**src/rtl/bkm_step_stim.sv**
```systemverilog
// bkm_step_stim: fetches packed vectors from a synchronous ROM, drives bkm_step and a LAT-aligned checker.
// Optional macro BKM_STIM_LOOP_EN: while start stays high, each finished pass restarts at rom_addr 0.
module bkm_step_stim #(
   parameter int WC    = 16,
   parameter int WD    = 64,
   parameter int LOG2N = 6,
   parameter int AW    = 10,
   parameter int LAT   = 1,
   localparam int VW   = 9 + LOG2N + 4*WC + 4*WD
) (
   input  logic             clk,
   input  logic             arst,
   input  logic             srst,
   input  logic             start,
   input  logic             pause,
   input  logic [AW:0]      num_vec,
   output logic [AW-1:0]    rom_addr,
   input  logic [VW-1:0]    rom_data,
   output logic             dut_valid,
   output logic             dut_mode,
   output logic [1:0]       dut_format,
   output logic [LOG2N-1:0] dut_n,
   output logic [1:0]       dut_d_x_n,
   output logic [1:0]       dut_d_y_n,
   output logic [WC-1:0]    dut_u_n,
   output logic [WC-1:0]    dut_v_n,
   output logic [WD-1:0]    dut_X_n,
   output logic [WD-1:0]    dut_Y_n,
   output logic             chk_enable,
   output logic             chk_mode,
   output logic [1:0]       chk_format,
   output logic [LOG2N-1:0] chk_n,
   output logic [1:0]       chk_d_x_n,
   output logic [1:0]       chk_d_y_n,
   output logic [WC-1:0]    chk_u_n,
   output logic [WC-1:0]    chk_v_n,
   output logic [WD-1:0]    chk_X_n,
   output logic [WD-1:0]    chk_Y_n,
   output logic [WC-1:0]    chk_u_np1,
   output logic [WC-1:0]    chk_v_np1,
   output logic [WD-1:0]    chk_X_np1,
   output logic [WD-1:0]    chk_Y_np1,
   output logic             busy,
   output logic             done,
   output logic [AW:0]      vec_cnt
);

   // Field order matches the ROM word; the two top bits of the word are spare.
   typedef struct packed {
      logic             mode;
      logic [1:0]       format;
      logic [LOG2N-1:0] n;
      logic [1:0]       d_x_n;
      logic [1:0]       d_y_n;
      logic [WC-1:0]    u_n;
      logic [WC-1:0]    v_n;
      logic [WC-1:0]    u_np1;
      logic [WC-1:0]    v_np1;
      logic [WD-1:0]    X_n;
      logic [WD-1:0]    Y_n;
      logic [WD-1:0]    X_np1;
      logic [WD-1:0]    Y_np1;
   } vec_t;

   typedef enum logic [1:0] {S_IDLE, S_RUN, S_DRAIN} state_t;

   state_t      state;
   logic        start_q;
   logic        issue_q;
   logic        pipe_busy;
   logic [AW:0] rem;
   vec_t        rom_vec;
   vec_t        dut_q;
   vec_t        chk_q;
   logic        unused_spare;
`ifdef BKM_STIM_LOOP_EN
   logic [AW:0] num_vec_q;
`endif

   assign rom_vec      = rom_data[VW-3:0];
   assign unused_spare = ^rom_data[VW-1:VW-2];

   // NOTE: sequential state uses non-blocking assignments only, so every register samples pre-edge values.
   always_ff @(posedge clk or posedge arst) begin
      if (arst) begin
         state    <= S_IDLE;
         start_q  <= 1'b0;
         issue_q  <= 1'b0;
         rem      <= '0;
         rom_addr <= '0;
         busy     <= 1'b0;
         done     <= 1'b0;
         vec_cnt  <= '0;
`ifdef BKM_STIM_LOOP_EN
         num_vec_q <= '0;
`endif
      end else if (srst) begin
         // start_q keeps tracking start so a level held across srst is not taken as a new edge
         state    <= S_IDLE;
         start_q  <= start;
         issue_q  <= 1'b0;
         rem      <= '0;
         rom_addr <= '0;
         busy     <= 1'b0;
         done     <= 1'b0;
         vec_cnt  <= '0;
`ifdef BKM_STIM_LOOP_EN
         num_vec_q <= '0;
`endif
      end else begin
         start_q <= start;
         issue_q <= 1'b0;
         done    <= 1'b0;
         if (chk_enable && vec_cnt != '1)
            vec_cnt <= vec_cnt + 1'b1;
         case (state)
            S_IDLE: begin
               if (start && !start_q) begin
                  rem      <= num_vec;
                  rom_addr <= '0;
                  vec_cnt  <= '0;
                  busy     <= 1'b1;
`ifdef BKM_STIM_LOOP_EN
                  num_vec_q <= num_vec;
`endif
                  state    <= (num_vec == '0) ? S_DRAIN : S_RUN;
               end
            end
            S_RUN: begin
               if (!pause) begin
                  issue_q  <= 1'b1;
                  rom_addr <= rom_addr + 1'b1;
                  rem      <= rem - 1'b1;
                  if (rem == (AW+1)'(1)) begin
`ifdef BKM_STIM_LOOP_EN
                     if (start) begin
                        rom_addr <= '0;
                        rem      <= num_vec_q;
                     end else begin
                        state <= S_DRAIN;
                     end
`else
                     state <= S_DRAIN;
`endif
                  end
               end
            end
            S_DRAIN: begin
               // Finish once only the checker stage can still hold a vector.
               if (!pipe_busy) begin
                  done  <= 1'b1;
                  busy  <= 1'b0;
                  state <= S_IDLE;
               end
            end
            default: state <= S_IDLE;
         endcase
      end
   end

   always_ff @(posedge clk or posedge arst) begin
      if (arst) begin
         dut_valid <= 1'b0;
         dut_q     <= '0;
      end else if (srst) begin
         dut_valid <= 1'b0;
         dut_q     <= '0;
      end else begin
         dut_valid <= issue_q;
         if (issue_q)
            dut_q <= rom_vec;
      end
   end

   generate
      if (LAT == 0) begin : g_no_delay
         assign chk_q      = dut_q;
         assign chk_enable = dut_valid;
         assign pipe_busy  = issue_q;
      end else begin : g_delay
         vec_t           dly_q [LAT];
         logic [LAT-1:0] dly_v;

         // NOTE: the delay line is a register array, yet it is reset so that chk_* read 0 after any reset.
         always_ff @(posedge clk or posedge arst) begin
            if (arst) begin
               dly_v <= '0;
               for (int i = 0; i < LAT; i++) dly_q[i] <= '0;
            end else if (srst) begin
               dly_v <= '0;
               for (int i = 0; i < LAT; i++) dly_q[i] <= '0;
            end else begin
               dly_v[0] <= dut_valid;
               dly_q[0] <= dut_q;
               for (int i = 1; i < LAT; i++) begin
                  dly_v[i] <= dly_v[i-1];
                  dly_q[i] <= dly_q[i-1];
               end
            end
         end

         assign chk_q      = dly_q[LAT-1];
         assign chk_enable = dly_v[LAT-1];
         if (LAT == 1) begin : g_one
            assign pipe_busy = issue_q | dut_valid;
         end else begin : g_many
            assign pipe_busy = issue_q | dut_valid | (|dly_v[LAT-2:0]);
         end
      end
   endgenerate

   assign dut_mode   = dut_q.mode;
   assign dut_format = dut_q.format;
   assign dut_n      = dut_q.n;
   assign dut_d_x_n  = dut_q.d_x_n;
   assign dut_d_y_n  = dut_q.d_y_n;
   assign dut_u_n    = dut_q.u_n;
   assign dut_v_n    = dut_q.v_n;
   assign dut_X_n    = dut_q.X_n;
   assign dut_Y_n    = dut_q.Y_n;

   assign chk_mode   = chk_q.mode;
   assign chk_format = chk_q.format;
   assign chk_n      = chk_q.n;
   assign chk_d_x_n  = chk_q.d_x_n;
   assign chk_d_y_n  = chk_q.d_y_n;
   assign chk_u_n    = chk_q.u_n;
   assign chk_v_n    = chk_q.v_n;
   assign chk_X_n    = chk_q.X_n;
   assign chk_Y_n    = chk_q.Y_n;
   assign chk_u_np1  = chk_q.u_np1;
   assign chk_v_np1  = chk_q.v_np1;
   assign chk_X_np1  = chk_q.X_np1;
   assign chk_Y_np1  = chk_q.Y_np1;

endmodule

```
**config.mk**
```make
export PLATFORM = asap7
export DESIGN_NAME = bkm_step_stim
export DESIGN_NICKNAME = d
export VERILOG_FILES = /design/src/rtl/bkm_step_stim.sv
export SDC_FILE = /design/constraint.sdc
export NUM_CORES = 1
export LEC_CHECK = 0
export ABC_AREA = 0
export BUFFER_PORTS_ARGS = -buffer_cell BUFx2_ASAP7_75t_R
export CORE_MARGIN = 1
export CORE_UTILIZATION = 55
export CORNER = WC
export DETAILED_ROUTE_END_ITERATION = 8
export PLACE_DENSITY_LB_ADDON = 0.2
export SLEW_MARGIN = 20
export SYNTH_ARGS = -nofsm -noshare
export SYNTH_HDL_FRONTEND = slang
export SYNTH_SLANG_ARGS = --single-unit
```
**constraint.sdc**
```tcl
# times in ps, capacitances in fF
create_clock -name clk -period 5290 [get_ports clk]
set_input_delay 793.5 -clock clk [delete_from_list [all_inputs] [get_ports clk]]
set_output_delay 793.5 -clock clk [all_outputs]
set_load 2 [all_outputs]
```
**asap7_excerpts/config.mk**
```make
# From asap7/config.mk (excerpt)
# The design's config.mk overrides what is set with ?=.
export DONT_USE_CELLS          = *x1p*_ASAP7* *xp*_ASAP7*
export DONT_USE_CELLS          += SDF* ICG*
export IO_PLACER_H             ?= M4
export IO_PLACER_V             ?= M5
export PLACE_DENSITY ?= 0.60
export MIN_ROUTING_LAYER       ?= M2
export MIN_CLK_ROUTING_LAYER   ?= M4
export MAX_ROUTING_LAYER       ?= M7
```
**asap7_excerpts/tech.lef**
```lef
# From asap7/lef/asap7_tech_1x_201209.lef (excerpt)
LAYER M2
  TYPE ROUTING ;
  DIRECTION HORIZONTAL ;
  WIDTH 0.018 ;
  PITCH 0.045 0.036 ;
END M2
LAYER M3
  TYPE ROUTING ;
  DIRECTION VERTICAL ;
  PITCH 0.036 ;
  WIDTH 0.018 ;
END M3
LAYER M4
  TYPE ROUTING ;
  DIRECTION HORIZONTAL ;
  PITCH 0.048 ;
  WIDTH 0.024 ;
END M4
LAYER M5
  TYPE ROUTING ;
  DIRECTION VERTICAL ;
  PITCH 0.048 ;
  WIDTH 0.024 ;
END M5
LAYER M6
  TYPE ROUTING ;
  DIRECTION HORIZONTAL ;
  PITCH 0.064 ;
  WIDTH 0.032 ;
END M6
LAYER M7
  TYPE ROUTING ;
  DIRECTION VERTICAL ;
  PITCH 0.064 ;
  WIDTH 0.032 ;
  TYPE ROUTING ;
  DIRECTION VERTICAL ;
END M7
# From asap7/lef/asap7sc7p5t_28_R_1x_220121a.lef (excerpt)
SITE asap7sc7p5t
  CLASS CORE ;
  SIZE 0.054 BY 0.270 ;
END asap7sc7p5t
```
**asap7_excerpts/setRC.tcl**
```tcl
# From asap7/setRC.tcl (excerpt)
# Resistance in kohm and capacitance in fF, per um of wire. Final timing uses extracted values instead.
set_layer_rc -layer M2 -resistance 4.62311E-02 -capacitance 1.84542E-01
set_layer_rc -layer M3 -resistance 3.63251E-02 -capacitance 1.53955E-01
set_layer_rc -layer M4 -resistance 2.03083E-02 -capacitance 1.89434E-01
set_layer_rc -layer M5 -resistance 1.93005E-02 -capacitance 1.71593E-01
set_layer_rc -layer M6 -resistance 1.18619E-02 -capacitance 1.76146E-01
set_layer_rc -layer M7 -resistance 1.25311E-02 -capacitance 1.47030E-01
set_wire_rc -signal -resistance 3.23151E-02 -capacitance 1.73323E-01
set_wire_rc -clock -resistance 5.13971E-02 -capacitance 1.44549E-01
```
**asap7_excerpts/cells.lib**
```liberty
/* Excerpt of the cell library that the flow read, with its values unchanged. It holds, for a
   selection of cell families, the type with the most total area after synthesis of run 1. Some
   cells of the worst setup path after layout of run 1 are included. Some of that path's arcs have
   their delay table, with only the index points near the path's slews and loads. The other tables
   are samples, cut to their first index points. Units and nominal conditions, the same in each
   file, are given once. Everything else is left out. */
/* asap7/lib/NLDM/asap7sc7p5t_AO_RVT_SS_nldm_211120.lib.gz */
library (asap7sc7p5t_AO_RVT_SS_nldm_211120) {
  delay_model : table_lookup;
  capacitive_load_unit (1,ff);
  leakage_power_unit : "1pW";
  time_unit : "1ps";
  voltage_unit : "1V";
  nom_temperature : 100;
  nom_voltage : 0.63;
  operating_conditions (PVT_0P63V_100C) {
    process : 1;
    temperature : 100;
    voltage : 0.63;
  }
  cell (AO21x1_ASAP7_75t_R) {
    area : 0.08748;
    leakage_power () {
      value : 1595.57;
    }
    pin (Y) {
      direction : output;
      function : "(A1 * A2) + (B)";
      max_capacitance : 46.08;
    }
    pin (A1) {
      direction : input;
      capacitance : 0.514506;
    }
    pin (A2) {
      direction : input;
      capacitance : 0.528252;
    }
    pin (B) {
      direction : input;
      capacitance : 0.529141;
    }
  }
}
/* asap7/lib/NLDM/asap7sc7p5t_INVBUF_RVT_SS_nldm_220122.lib.gz */
library (asap7sc7p5t_INVBUF_RVT_SS_nldm_211120) {
  lu_table_template (delay_template_7x7_x1) {
    variable_1 : input_net_transition;
    variable_2 : total_output_net_capacitance;
  }
  cell (BUFx5_ASAP7_75t_R) {
    area : 0.11664;
    pin (Y) {
      direction : output;
      function : "A";
      max_capacitance : 184.32;
      timing () {
        related_pin : "A";
        timing_sense : positive_unate;
        timing_type : combinational;
        cell_rise (delay_template_7x7_x1) {
          index_1 ("80, 160, 320");
          index_2 ("46.08, 92.16");
          values ( \
            "112.096, 171.504", \
            "129.812, 189.369", \
            "154.519, 213.86" \
          );
        }
      }
    }
    pin (A) {
      direction : input;
      capacitance : 0.587514;
    }
  }
  cell (BUFx8_ASAP7_75t_R) {
    area : 0.17496;
    pin (Y) {
      direction : output;
      function : "A";
      max_capacitance : 368.64;
      timing () {
        related_pin : "A";
        timing_sense : positive_unate;
        timing_type : combinational;
        cell_fall (delay_template_7x7_x1) {
          index_1 ("5, 10, 20");
          index_2 ("23.04, 46.08");
          values ( \
            "51.8523, 67.2758", \
            "53.5503, 68.9783", \
            "57.1149, 72.5355" \
          );
        }
      }
    }
    pin (A) {
      direction : input;
      capacitance : 0.795801;
    }
  }
  cell (INVx6_ASAP7_75t_R) {
    area : 0.11664;
    pin (Y) {
      direction : output;
      function : "!A";
      max_capacitance : 368.64;
      timing () {
        related_pin : "A";
        timing_sense : negative_unate;
        timing_type : combinational;
        cell_rise (delay_template_7x7_x1) {
          index_1 ("20, 40, 80");
          index_2 ("46.08, 92.16");
          values ( \
            "60.0398, 109.551", \
            "67.4608, 117.023", \
            "82.5878, 131.369" \
          );
        }
      }
    }
    pin (A) {
      direction : input;
      capacitance : 3.23191;
    }
  }
}
/* asap7/lib/NLDM/asap7sc7p5t_SEQ_RVT_SS_nldm_220123.lib */
library (asap7sc7p5t_SEQ_RVT_SS_nldm_220123) {
  power_lut_template (passive_power_template_7x1) {
    variable_1 : input_transition_time;
  }
  cell (DFFASRHQNx1_ASAP7_75t_R) {
    area : 0.37908;
    leakage_power () {
      value : 4004.39;
    }
    pin (QN) {
      direction : output;
      function : "IQN";
      max_capacitance : 46.08;
    }
    pin (CLK) {
      direction : input;
      capacitance : 0.433982;
      internal_power () {
        when : "(!D * !RESETN * !SETN * !QN)";
        rise_power (passive_power_template_7x1) {
          index_1 ("5, 10, 20");
          values ( \
            "0.212268, 0.210696, 0.208206" \
          );
        }
      }
    }
    pin (D) {
      direction : input;
      capacitance : 0.527811;
    }
    pin (RESETN) {
      direction : input;
      capacitance : 0.704025;
    }
    pin (SETN) {
      direction : input;
      capacitance : 1.02641;
    }
    ff (IQN,IQNN) {
      clear : "!SETN";
      clocked_on : "CLK";
      next_state : "!D";
      preset : "!RESETN";
    }
  }
}
/* asap7/lib/NLDM/asap7sc7p5t_SIMPLE_RVT_SS_nldm_211120.lib.gz */
library (asap7sc7p5t_SIMPLE_RVT_SS_nldm_211120) {
  lu_table_template (delay_template_7x7_x1) {
    variable_1 : input_net_transition;
    variable_2 : total_output_net_capacitance;
  }
  cell (AND2x2_ASAP7_75t_R) {
    area : 0.08748;
    leakage_power () {
      value : 2258.46;
    }
    pin (Y) {
      direction : output;
      function : "(A * B)";
      max_capacitance : 92.16;
      timing () {
        related_pin : "A";
        timing_sense : positive_unate;
        timing_type : combinational;
        cell_rise (delay_template_7x7_x1) {
          index_1 ("80, 160, 320");
          index_2 ("1.44, 2.88");
          values ( \
            "44.7784, 50.621", \
            "55.4536, 61.563", \
            "69.5772, 76.2501" \
          );
        }
      }
    }
    pin (A) {
      direction : input;
      capacitance : 0.447496;
    }
    pin (B) {
      direction : input;
      capacitance : 0.490388;
    }
  }
  cell (NOR2x1_ASAP7_75t_R) {
    area : 0.08748;
    leakage_power () {
      value : 1352.53;
    }
    pin (Y) {
      direction : output;
      function : "(!A * !B)";
      max_capacitance : 46.08;
    }
    pin (A) {
      direction : input;
      capacitance : 0.940205;
    }
    pin (B) {
      direction : input;
      capacitance : 0.955654;
    }
  }
}
```
# Word level (Yosys, flattened, before mapping)
# Cells that the tools add are included.
# totals
register_bits	706
in_bits	351
elab_cells	93
# op_classes
addsub	3
n_eq_ne	8
mux	34
bitwise_logic	1
n_reduce_logical	11
# ops
operator	n
2-to-1 mux 333 bit	3
2-to-1 mux 11 bit	7
2-to-1 mux 10 bit	3
one-hot mux 11 bit (2 select lines)	1
one-hot mux 10 bit (2 select lines)	1
2-to-1 mux 2 bit	6
inequality test 3 bit (second input constant)	4
adder 11 x 1 -> 11 bit (second input constant)	1
equality test 11 x 1 -> 1 bit (second input constant)	1
logical NOT 11 bit	1
2-to-1 mux 1 bit	11
inequality test 11 bit (second input constant)	1
subtractor 11 x 1 -> 11 bit (second input constant)	1
adder 10 x 1 -> 10 bit (second input constant)	1
one-hot mux 2 bit (3 select lines)	1
AND reduction 3 bit	2
nonzero test 3 bit	2
AND reduction 4 bit	1
equality test 2 x 1 -> 1 bit (second input constant)	1
equality test 2 bit (second input constant)	1
logical AND 1 bit	2
logical NOT 2 bit	1
one-hot mux 1 bit (2 select lines)	1
nonzero test 2 bit	1
other kinds (2)	2

# Depth between registers and ports, before layout
# Gate-level depths: netlist of run 1.
# depth
ltp_word	6
ltp_mapped	8
mapped_depth_nobuf	5

# Worst setup path before layout of run 1
# No wires, ideal clock.
# synth_path
path_type	input-to-reg
start	input port start
end	register rom_addr[1]
arrival_ps	1028.8
setup_slack_ps	4225.7
path_stages	6
path_cell_list	AND3x1 OA21x2 OR2x2 BUFx3 AO21x1 AND3x1
# synth_via
elab_chain_cells	3
# synth_rtl
item	line	rtl
start: declaration	14	input logic start,
logical AND 1 bit	118	if (start && !start_q) begin
inequality test 3 bit (no source line)	-	
AND reduction 3 bit (no source line)	-	
end signal: assignment	132	rom_addr <= rom_addr + 1'b1;
end: declaration	17	output logic [AW-1:0] rom_addr,
# Every way passes these cells.
# A chain may end at the register's enable or synchronous reset.

# Final worst setup path of run 1
# layout_path
start	input port srst
end	register dut_q[25] (netlist name)
# layout_via
elab_chain_cells	1
word_cells_on_any_way	2
cone_classes	mux: 1; reduce/logical: 1
# layout_rtl
item	line	rtl
start: declaration	13	input logic srst,
2-to-1 mux 333 bit or nonzero test 2 bit (tied branches)	-	
end signal: assignment	171	dut_q <= rom_vec;
end: declaration	73	vec_t dut_q;
# Parallel ways exist; a longest one is shown, timed or not.

# Use of the excerpt's cells after synthesis of run 1
# synth_cells_by_type
lib_cell	n	area_um2
DFFASRHQNx1	706	267.630
AND2x2	521	45.577
NOR2x1	504	44.090
AO21x1	357	31.230
other types (25)	996	60.624
total	3084	449.151

# Slew, load and delay along the final worst setup path of run 1
# Loads are pin plus wire capacitance. Wire resistance can move a delay away from a plain table lookup.
# layout_launch
path_type	input-to-reg
input_arrival_ps	793.5
# layout_arcs
lib_cell	pins	edge_in_out	wire_delay_in_ps	input_slew_ps	fanout	load_cap_fF	cell_delay_ps
BUFx8	A to Y	fall to fall	0.1	0.3	30	33.37	53.9
INVx6	A to Y	fall to rise	3.3	61.7	94	63.28	85.0
BUFx5	A to Y	rise to rise	23.7	186.2	95	62.83	145.2
BUFx5	A to Y	rise to rise	7.2	208.6	95	61.82	143.4
AND2x2	A to Y	rise to rise	33.2	226.9	1	0.75	58.3
# layout_capture
arrival_ps	1346.9
required_ps	5386.6
setup_slack_ps	4039.7

==> impl_metrics.env, run 1 <==
export IMPL_drv_cap=0
export IMPL_grt_use_m4=0.0808
export IMPL_clk_latency_ps=135
export IMPL_synth_warnings=1
export IMPL_cp_required_ps=5387
export IMPL_pwr_density_cell_nw_per_um2=465
export IMPL_core_area_um2=808
export IMPL_route_m3_wl_um=4890
export IMPL_tns_ps=0
export IMPL_cp_arrival_ps=1347
export IMPL_async_flop_share=1.00
export IMPL_crit_start="srst"
export IMPL_firstDrtPassIters=5
export IMPL_worst_path_buf_inv=4
export IMPL_ys_flop_type="DFFASRHQNx1"
export IMPL_status="finished, final reports clean"
export IMPL_skew_ps=13.0
export IMPL_crit_path_end="dut_q[25]"
export IMPL_finalSetupViolCount=0
export IMPL_layout_nets=4769
export IMPL_m4_length_um=1840
export IMPL_ys_ff_latch=706
export IMPL_power_leakage_nw=6380
export IMPL_r2r_end="dut_q[18]"
export IMPL_worstRegToRegCells=6
export IMPL_grt_setup_unrepaired="false"
export IMPL_grtUsagem3=0.259
export IMPL_row_count=105
export IMPL_crit_fanout=95
export IMPL_grt_overflow=0
export IMPL_grt_max_degree=105
export IMPL_busiest_layer="M2"
export IMPL_criticalPathCategory="input port to flip-flop"
export IMPL_multi_input_area_um2=133
export IMPL_start_kind="input port"
export IMPL_grt_m2_usage=0.272
export IMPL_grtUsageTotal=0.135
export IMPL_layout_setup_ws_ps=4040
export IMPL_synthTopCellsByArea="DFFASRHQNx1, AND2x2, NOR2x1, AO21x1, BUFx2"
export IMPL_timing_fmax_ghz=0.800
export IMPL_cts_hold_buf=0
export IMPL_fp_dieH_um=30.6
export IMPL_seq_area_um2=268
export IMPL_drv_slew=0
export IMPL_clock_sinks=706
export IMPL_place_worst_setup_slack_ps=3894
export IMPL_grt_pass1_wl_um=15700
export IMPL_n_fill_cell=4183
export IMPL_path_cells="BUFx8 > INVx6 > BUFx5 > BUFx5 > AND2x2"
export IMPL_end_kind="flip-flop"
export IMPL_ff2ff_setup_slack_ps=4604
export IMPL_crit_cells=5
export IMPL_chipWidth_um=30.6
export IMPL_postCtsSetupBuffers=0
export IMPL_synth_cell_types=29
export IMPL_relSlewSlack=0.205
export IMPL_drtIter0Drc=854
export IMPL_max_stage_delay_ps=145
export IMPL_synthCells=3084
export IMPL_critPathTopFamily="buffers and inverters"
export IMPL_netlist_area_um2=449
export IMPL_cts_root_buf="BUFx8"
export IMPL_synth_most_common_cell="DFFASRHQNx1"
export IMPL_syn_to_final_growth_pct=23.1
export IMPL_drc=0
export IMPL_wl_um=10700
export IMPL_dp_hpwl_um=7980
export IMPL_io_pins=882
export IMPL_cts_tree="done"
export IMPL_clk_path_buf_depth=3
export IMPL_yosysTopAreaCell="DFFASRHQNx1"
export IMPL_start_util=0.556
export IMPL_hp_class="flip-flop to flip-flop"
export IMPL_via_per_inst=6.30
export IMPL_htree_num_levels=2
export IMPL_design_die_area_um2=935
export IMPL_place_congestion=0.592
export IMPL_cts_buffers=39
export IMPL_wl_m2_um=3080
export IMPL_cts_resized=0
export IMPL_crit_slowest_cell="BUFx5"
export IMPL_yosysSeqAreaShare=0.596
export IMPL_peakVddDrop_mv=0.258
export IMPL_grt_pass1_vias=27000
export IMPL_diodes=0
export IMPL_period_needed_ps=1250
export IMPL_netlist_top_cells_count="DFFASRHQNx1, INVx1, AND2x2"
export IMPL_port_buffer_count=879
export IMPL_tightest_slew_ps=254
export IMPL_synth_top_cell_area_share=0.596
export IMPL_cpMostUsedCell="BUFx5"
export IMPL_syn_avg_cell_area_um2=0.146
export IMPL_clk_pin_slew_ps=23
export IMPL_drt_wirelength_per_cell_um=2.28
export IMPL_ant_nets=0
export IMPL_drive_above_1_share=0.349
export IMPL_r2r_start="issue_q"
export IMPL_hold_viol_final=0
export IMPL_vias=29700
export IMPL_timing_final_crit_share=0.236
-- cell usage in the layout, fill, tap and decap left out, drive strengths merged, types with 7 or more instances in the layout --
| cell | count |
|---|---|
| AND2 | 522 |
| AND3 | 17 |
| AO21 | 357 |
| AO32 | 8 |
| BUF | 989 |
| DFFASRHQN | 706 |
| INV | 556 |
| NAND2 | 16 |
| NOR2 | 505 |
| OA21 | 8 |
| OA211 | 11 |
| OR3 | 10 |
| TIEHI | 706 |
| XNOR2 | 7 |
-- report_power, final --
group / switching, W / total (W) / internal (W)
Clock: 0.0000417 / 0.0000904 / 0.0000484
Sequential: 0.00000666 / 0.0000951 / 0.0000872
Combinational: 0.0000359 / 0.0000717 / 0.0000311
-- sequential cells by signal, summed over array words and instances, names as in the netlist, 64 cells and up --
register	cells
chk_X_n	64
chk_X_np1	64
chk_Y_n	64
chk_Y_np1	64
dut_X_n	64
dut_Y_n	64
dut_q	160
-- cells by family (layout without fill, tap and decap cells) --
logic type                Yosys count  in the layout  share of synthesized area
xor gates and xnor gates            7              7                    0.00250
and+or+nand+nor                  1088           1088                      0.213
buffers and inverters             887           1545                      0.109
other                               1            706                  0.0000974
AOI/OAI and AO/OA                 395            395                     0.0793
DFF                               706            706                      0.596
-- per-layer routing --
metal,vias to the layer above,share of wire
M7,-,0
M6,2,0.00037
M5,12,0.086
M4,665,0.17
M3,2347,0.46
M2,15800,0.29
M1,10800,-
-- area by class of cell --
| class | count | share of cell area |
|---|---|---|
| timing repair buffer | 927 | 0.134 |
| multi-input combinational | 1490 | 0.240 |
| sequential | 706 | 0.484 |
| tap | 263 | 0.0139 |
| clock inverter | 8 | 0.00127 |
| clock buffer | 62 | 0.0282 |
| tie | 706 | 0.0558 |
| inverter | 548 | 0.0436 |
-- worst min-delay path by stage --
stage | from | end | slack (ps) | depth (start not counted)
floorplan | dut_mode | chk_mode | 84 | 1
global placement | dut_X_n[60] | chk_X_n[60] | 84 | 1
detailed placement | dut_X_n[59] | chk_X_n[59] | 83 | 1
CTS | dut_X_n[48] | chk_X_n[48] | 72 | 1
global route | dut_X_n[48] | chk_X_n[48] | 74 | 1
finish | dut_X_n[57] | chk_X_n[57] | 71 | 1
-- stage by stage --
| stage | power (W) | hold WS (ps) | instance area (um^2) | std cells | utilization |
|---|---|---|---|---|---|
| 2_1_floorplan | 0.000154 | 83.6 | 480 | 3789 | - |
| 3_3_place_gp | 0.000166 | 84.4 | 530 | 4619 | 0.656 |
| 3_5_place_dp | 0.000166 | 83.5 | 531 | 4622 | 0.656 |
| 4_1_cts | 0.000256 | 72.5 | 547 | 4692 | 0.677 |
| 5_1_grt | 0.000265 | 74.3 | 553 | 4710 | 0.684 |
| 6_report | 0.000257 | 71.4 | 553 | 4710 | 0.684 |
-- worst register-to-register path: stages (launching register included) --
cell and delay (ps):
DFFASRHQNx1 109, INVx4 87, BUFx5 155, BUFx2 189, NOR2x1 59, AO21x1 42
AND2x2 31
Note: power is estimated with default switching activity, not from simulation.
==> inputs of run 2 (changes only) <==
ABC_AREA = 1   (was 0)
CORE_AREA = 1 1 29.6 29.8   (was unset)
CORE_MARGIN = unset   (was 1)
CORE_UTILIZATION = unset   (was 55)
DIE_AREA = 0 0 30.6 30.8   (was unset)
clock period = 1240 ps   (was 5290 ps; I/O delays follow)
==> impl_metrics.env, run 2 <==
export IMPL_synthCells=2563
export IMPL_vias=26800
export IMPL_top_register="dut_q"
export IMPL_synth_cell_types=27
export IMPL_tns_ps=0
export IMPL_dp_cells=4156
export IMPL_n_fill_cell=4224
export IMPL_largest_register_ffs=160
export IMPL_stdcell_count=4230
export IMPL_postCtsSetupBuffers=0
export IMPL_m4_length_um=1950
export IMPL_layout_nets=4290
export IMPL_synthXorXnorAreaFrac=0.000389
export IMPL_drive_above_1_share=0.259
export IMPL_place_worst_setup_slack_ps=426
export IMPL_cts_tree="done"
export IMPL_yosysSeqAreaShare=0.649
export IMPL_syn_to_final_growth_pct=25.0
export IMPL_place_congestion=0.614
export IMPL_chipWidth_um=30.6
export IMPL_fin_util=0.630
export IMPL_finalSetupViolCount=0
export IMPL_hp_class="input port to flip-flop"
export IMPL_synth_comb_area_leader="buffers and inverters"
export IMPL_drc=0
export IMPL_worst_path_buf_inv=3
export IMPL_htree_num_levels=2
export IMPL_drtIter0Drc=736
export IMPL_cts_root_buf="BUFx8"
export IMPL_ant_nets=0
export IMPL_dp_hpwl_um=7800
export IMPL_row_count=106
export IMPL_ys_ff_latch=706
export IMPL_ys_flop_type="DFFASRHQNx1"
export IMPL_fp_dieH_um=30.8
export IMPL_timing_fmax_ghz=1.74
export IMPL_grt_overflow=0
export IMPL_grt_pass1_vias=24300
export IMPL_pwr_density_cell_nw_per_um2=1940
export IMPL_layout_setup_ws_ps=666
export IMPL_relSlewSlack=0.206
export IMPL_clk_pin_slew_ps=24
export IMPL_synthAdderAreaFrac=0
export IMPL_via_per_inst=6.33
export IMPL_cp_required_ps=1333
export IMPL_end_kind="flip-flop"
export IMPL_hold_viol_final=0
export IMPL_wl_um=10100
export IMPL_netlist_top_cells_count="INVx1, DFFASRHQNx1, NOR2x1"
export IMPL_max_stage_delay_ps=141
export IMPL_power_leakage_nw=4910
export IMPL_drv_slew=0
export IMPL_skew_ps=14.8
export IMPL_grt_pass1_wl_um=14700
export IMPL_drt_wirelength_per_cell_um=2.40
export IMPL_start_kind="input port"
export IMPL_cp_arrival_ps=667
export IMPL_period_needed_ps=574
export IMPL_synth_most_common_cell="INVx1"
export IMPL_synthTopCellsByArea="DFFASRHQNx1, AO22x1, NOR2x1, INVx1, BUFx2"
export IMPL_layout_commonest_cell="BUFx2"
export IMPL_clk_latency_ps=137
export IMPL_cts_buffers=39
export IMPL_start_util=0.504
export IMPL_final_cell_mix="BUFx2, INVx1, DFFASRHQNx1, TIEHIx1, NOR2x1"
export IMPL_path_cells="BUFx8 > INVx1 > AND2x2 > BUFx5 > AO22x1"
export IMPL_cts_hold_buf=0
export IMPL_synth_compound_area_frac=0.126
export IMPL_diodes=0
export IMPL_grt_max_degree=107
export IMPL_firstDrtPassIters=5
export IMPL_wl_m2_um=2940
export IMPL_tightest_slew_ps=254
export IMPL_criticalPathCategory="input port to flip-flop"
export IMPL_crit_slowest_cell="BUFx5"
export IMPL_synth_simple_area_share=0.0956
export IMPL_synth_top_cell_area_share=0.649
export IMPL_clock_sinks=706
export IMPL_design_die_area_um2=942
export IMPL_netlist_area_um2=412
export IMPL_synth_warnings=1
export IMPL_status="finished, final reports clean"
export IMPL_grtUsageTotal=0.127
export IMPL_port_buffer_count=879
export IMPL_critPathTopFamily="buffers and inverters"
export IMPL_async_flop_share=1.00
export IMPL_yosysTopAreaCell="DFFASRHQNx1"
export IMPL_grt_setup_unrepaired="false"
export IMPL_syn_avg_cell_area_um2=0.161
export IMPL_peakVddDrop_mv=0.932
export IMPL_io_pins=882
export IMPL_core_area_um2=818
export IMPL_drv_cap=0
export IMPL_timing_final_crit_share=0.463
export IMPL_crit_fanout=106
export IMPL_route_m3_wl_um=4470
export IMPL_clk_path_buf_depth=3
export IMPL_cts_resized=0
==> run 2: changes by cell type after synthesis, moves of 8 or more <==
cell / delta
AOI21x1: +14
NOR2x1: -145
BUFx2: -50
AND2x2: -504
AO32x1: -8
AO21x1: -332
OA211x2: -11
INVx1: +169
OAI21x1: +11
AO22x1: +335
==> run 2: logic make-up after synthesis <==
kind of cell           count (synthesis)
AO/OA/AOI/OAI                        410
XOR/XNOR                               1
buffers and inverters               1009
flip-flops                           706
other                                  1
AND/OR/NAND/NOR                      436
==> run 2: final timing paths <==
path	startpoint	to	slack (ps)	depth (start not counted)
max in group asynchronous	arst	chk_Y_np1[10]	728	6
min in group asynchronous	arst	chk_X_n[25]	79	2
max reg2reg	state[0]	rom_addr[3]	703	9
min reg2reg	dut_q[274]	chk_u_np1[2]	72	1
min	start	start_q	55	1
max	srst	dut_Y_n[48]	666	5
==> run 2: per-layer routing <==
metal | GRT usage | share of wire | vias up
M7 | 0 | 0 | -
M6 | 0 | 0.000099 | 0
M5 | 0.0569 | 0.077 | 6
M4 | 0.0870 | 0.19 | 531
M3 | 0.233 | 0.44 | 2303
M2 | 0.258 | 0.29 | 14400
M1 | - | - | 9543
==> run 2: worst register-to-register path, stage by stage, from the launching register on <==
cell and delay (ps):
DFFASRHQNx1 131, NOR2x2 34, NAND2x2 30, INVx4 32
NAND2x2 22, NAND2x2 52, NOR2x2 77, INVx2 52
AND2x2 41, OA21x2 31
==> run 2: layout make-up <==
type | count | area (um^2) | area share
Clock buffer | 59 | 15.1 | 0.0294
Clock inverter | 7 | 0.656 | 0.00127
Inverter | 720 | 31.8 | 0.0616
Multi-Input combinational cell | 847 | 91.5 | 0.178
Sequential cell | 706 | 268 | 0.520
Tap cell | 266 | 7.76 | 0.0151
Tie cell | 706 | 30.9 | 0.0600
Timing Repair Buffer | 919 | 69.8 | 0.136
==> run 2: power by group <==
| part | internal, W | total [W] | leakage, nW | switching (W) |
|---|---|---|---|---|
| combinational | 0.0000843 | 0.000216 | 3270 | 0.000129 |
| sequential | 0.000376 | 0.000404 | 1300 | 0.0000267 |
| clock | 0.000201 | 0.000377 | 333 | 0.000175 |
==> run 2: per-stage QoR <==
step / instance area (um^2) / hold slack [ps] / power [W]
2_1_floorplan: 443 / 83.5 / 0.000573
6_report: 515 / 54.6 / 0.000997
3_3_place_gp: 497 / 84.5 / 0.000623
3_5_place_dp: 497 / 85.4 / 0.000625
4_1_cts: 513 / 46.3 / 0.000998
5_1_grt: 515 / 43.0 / 0.00103
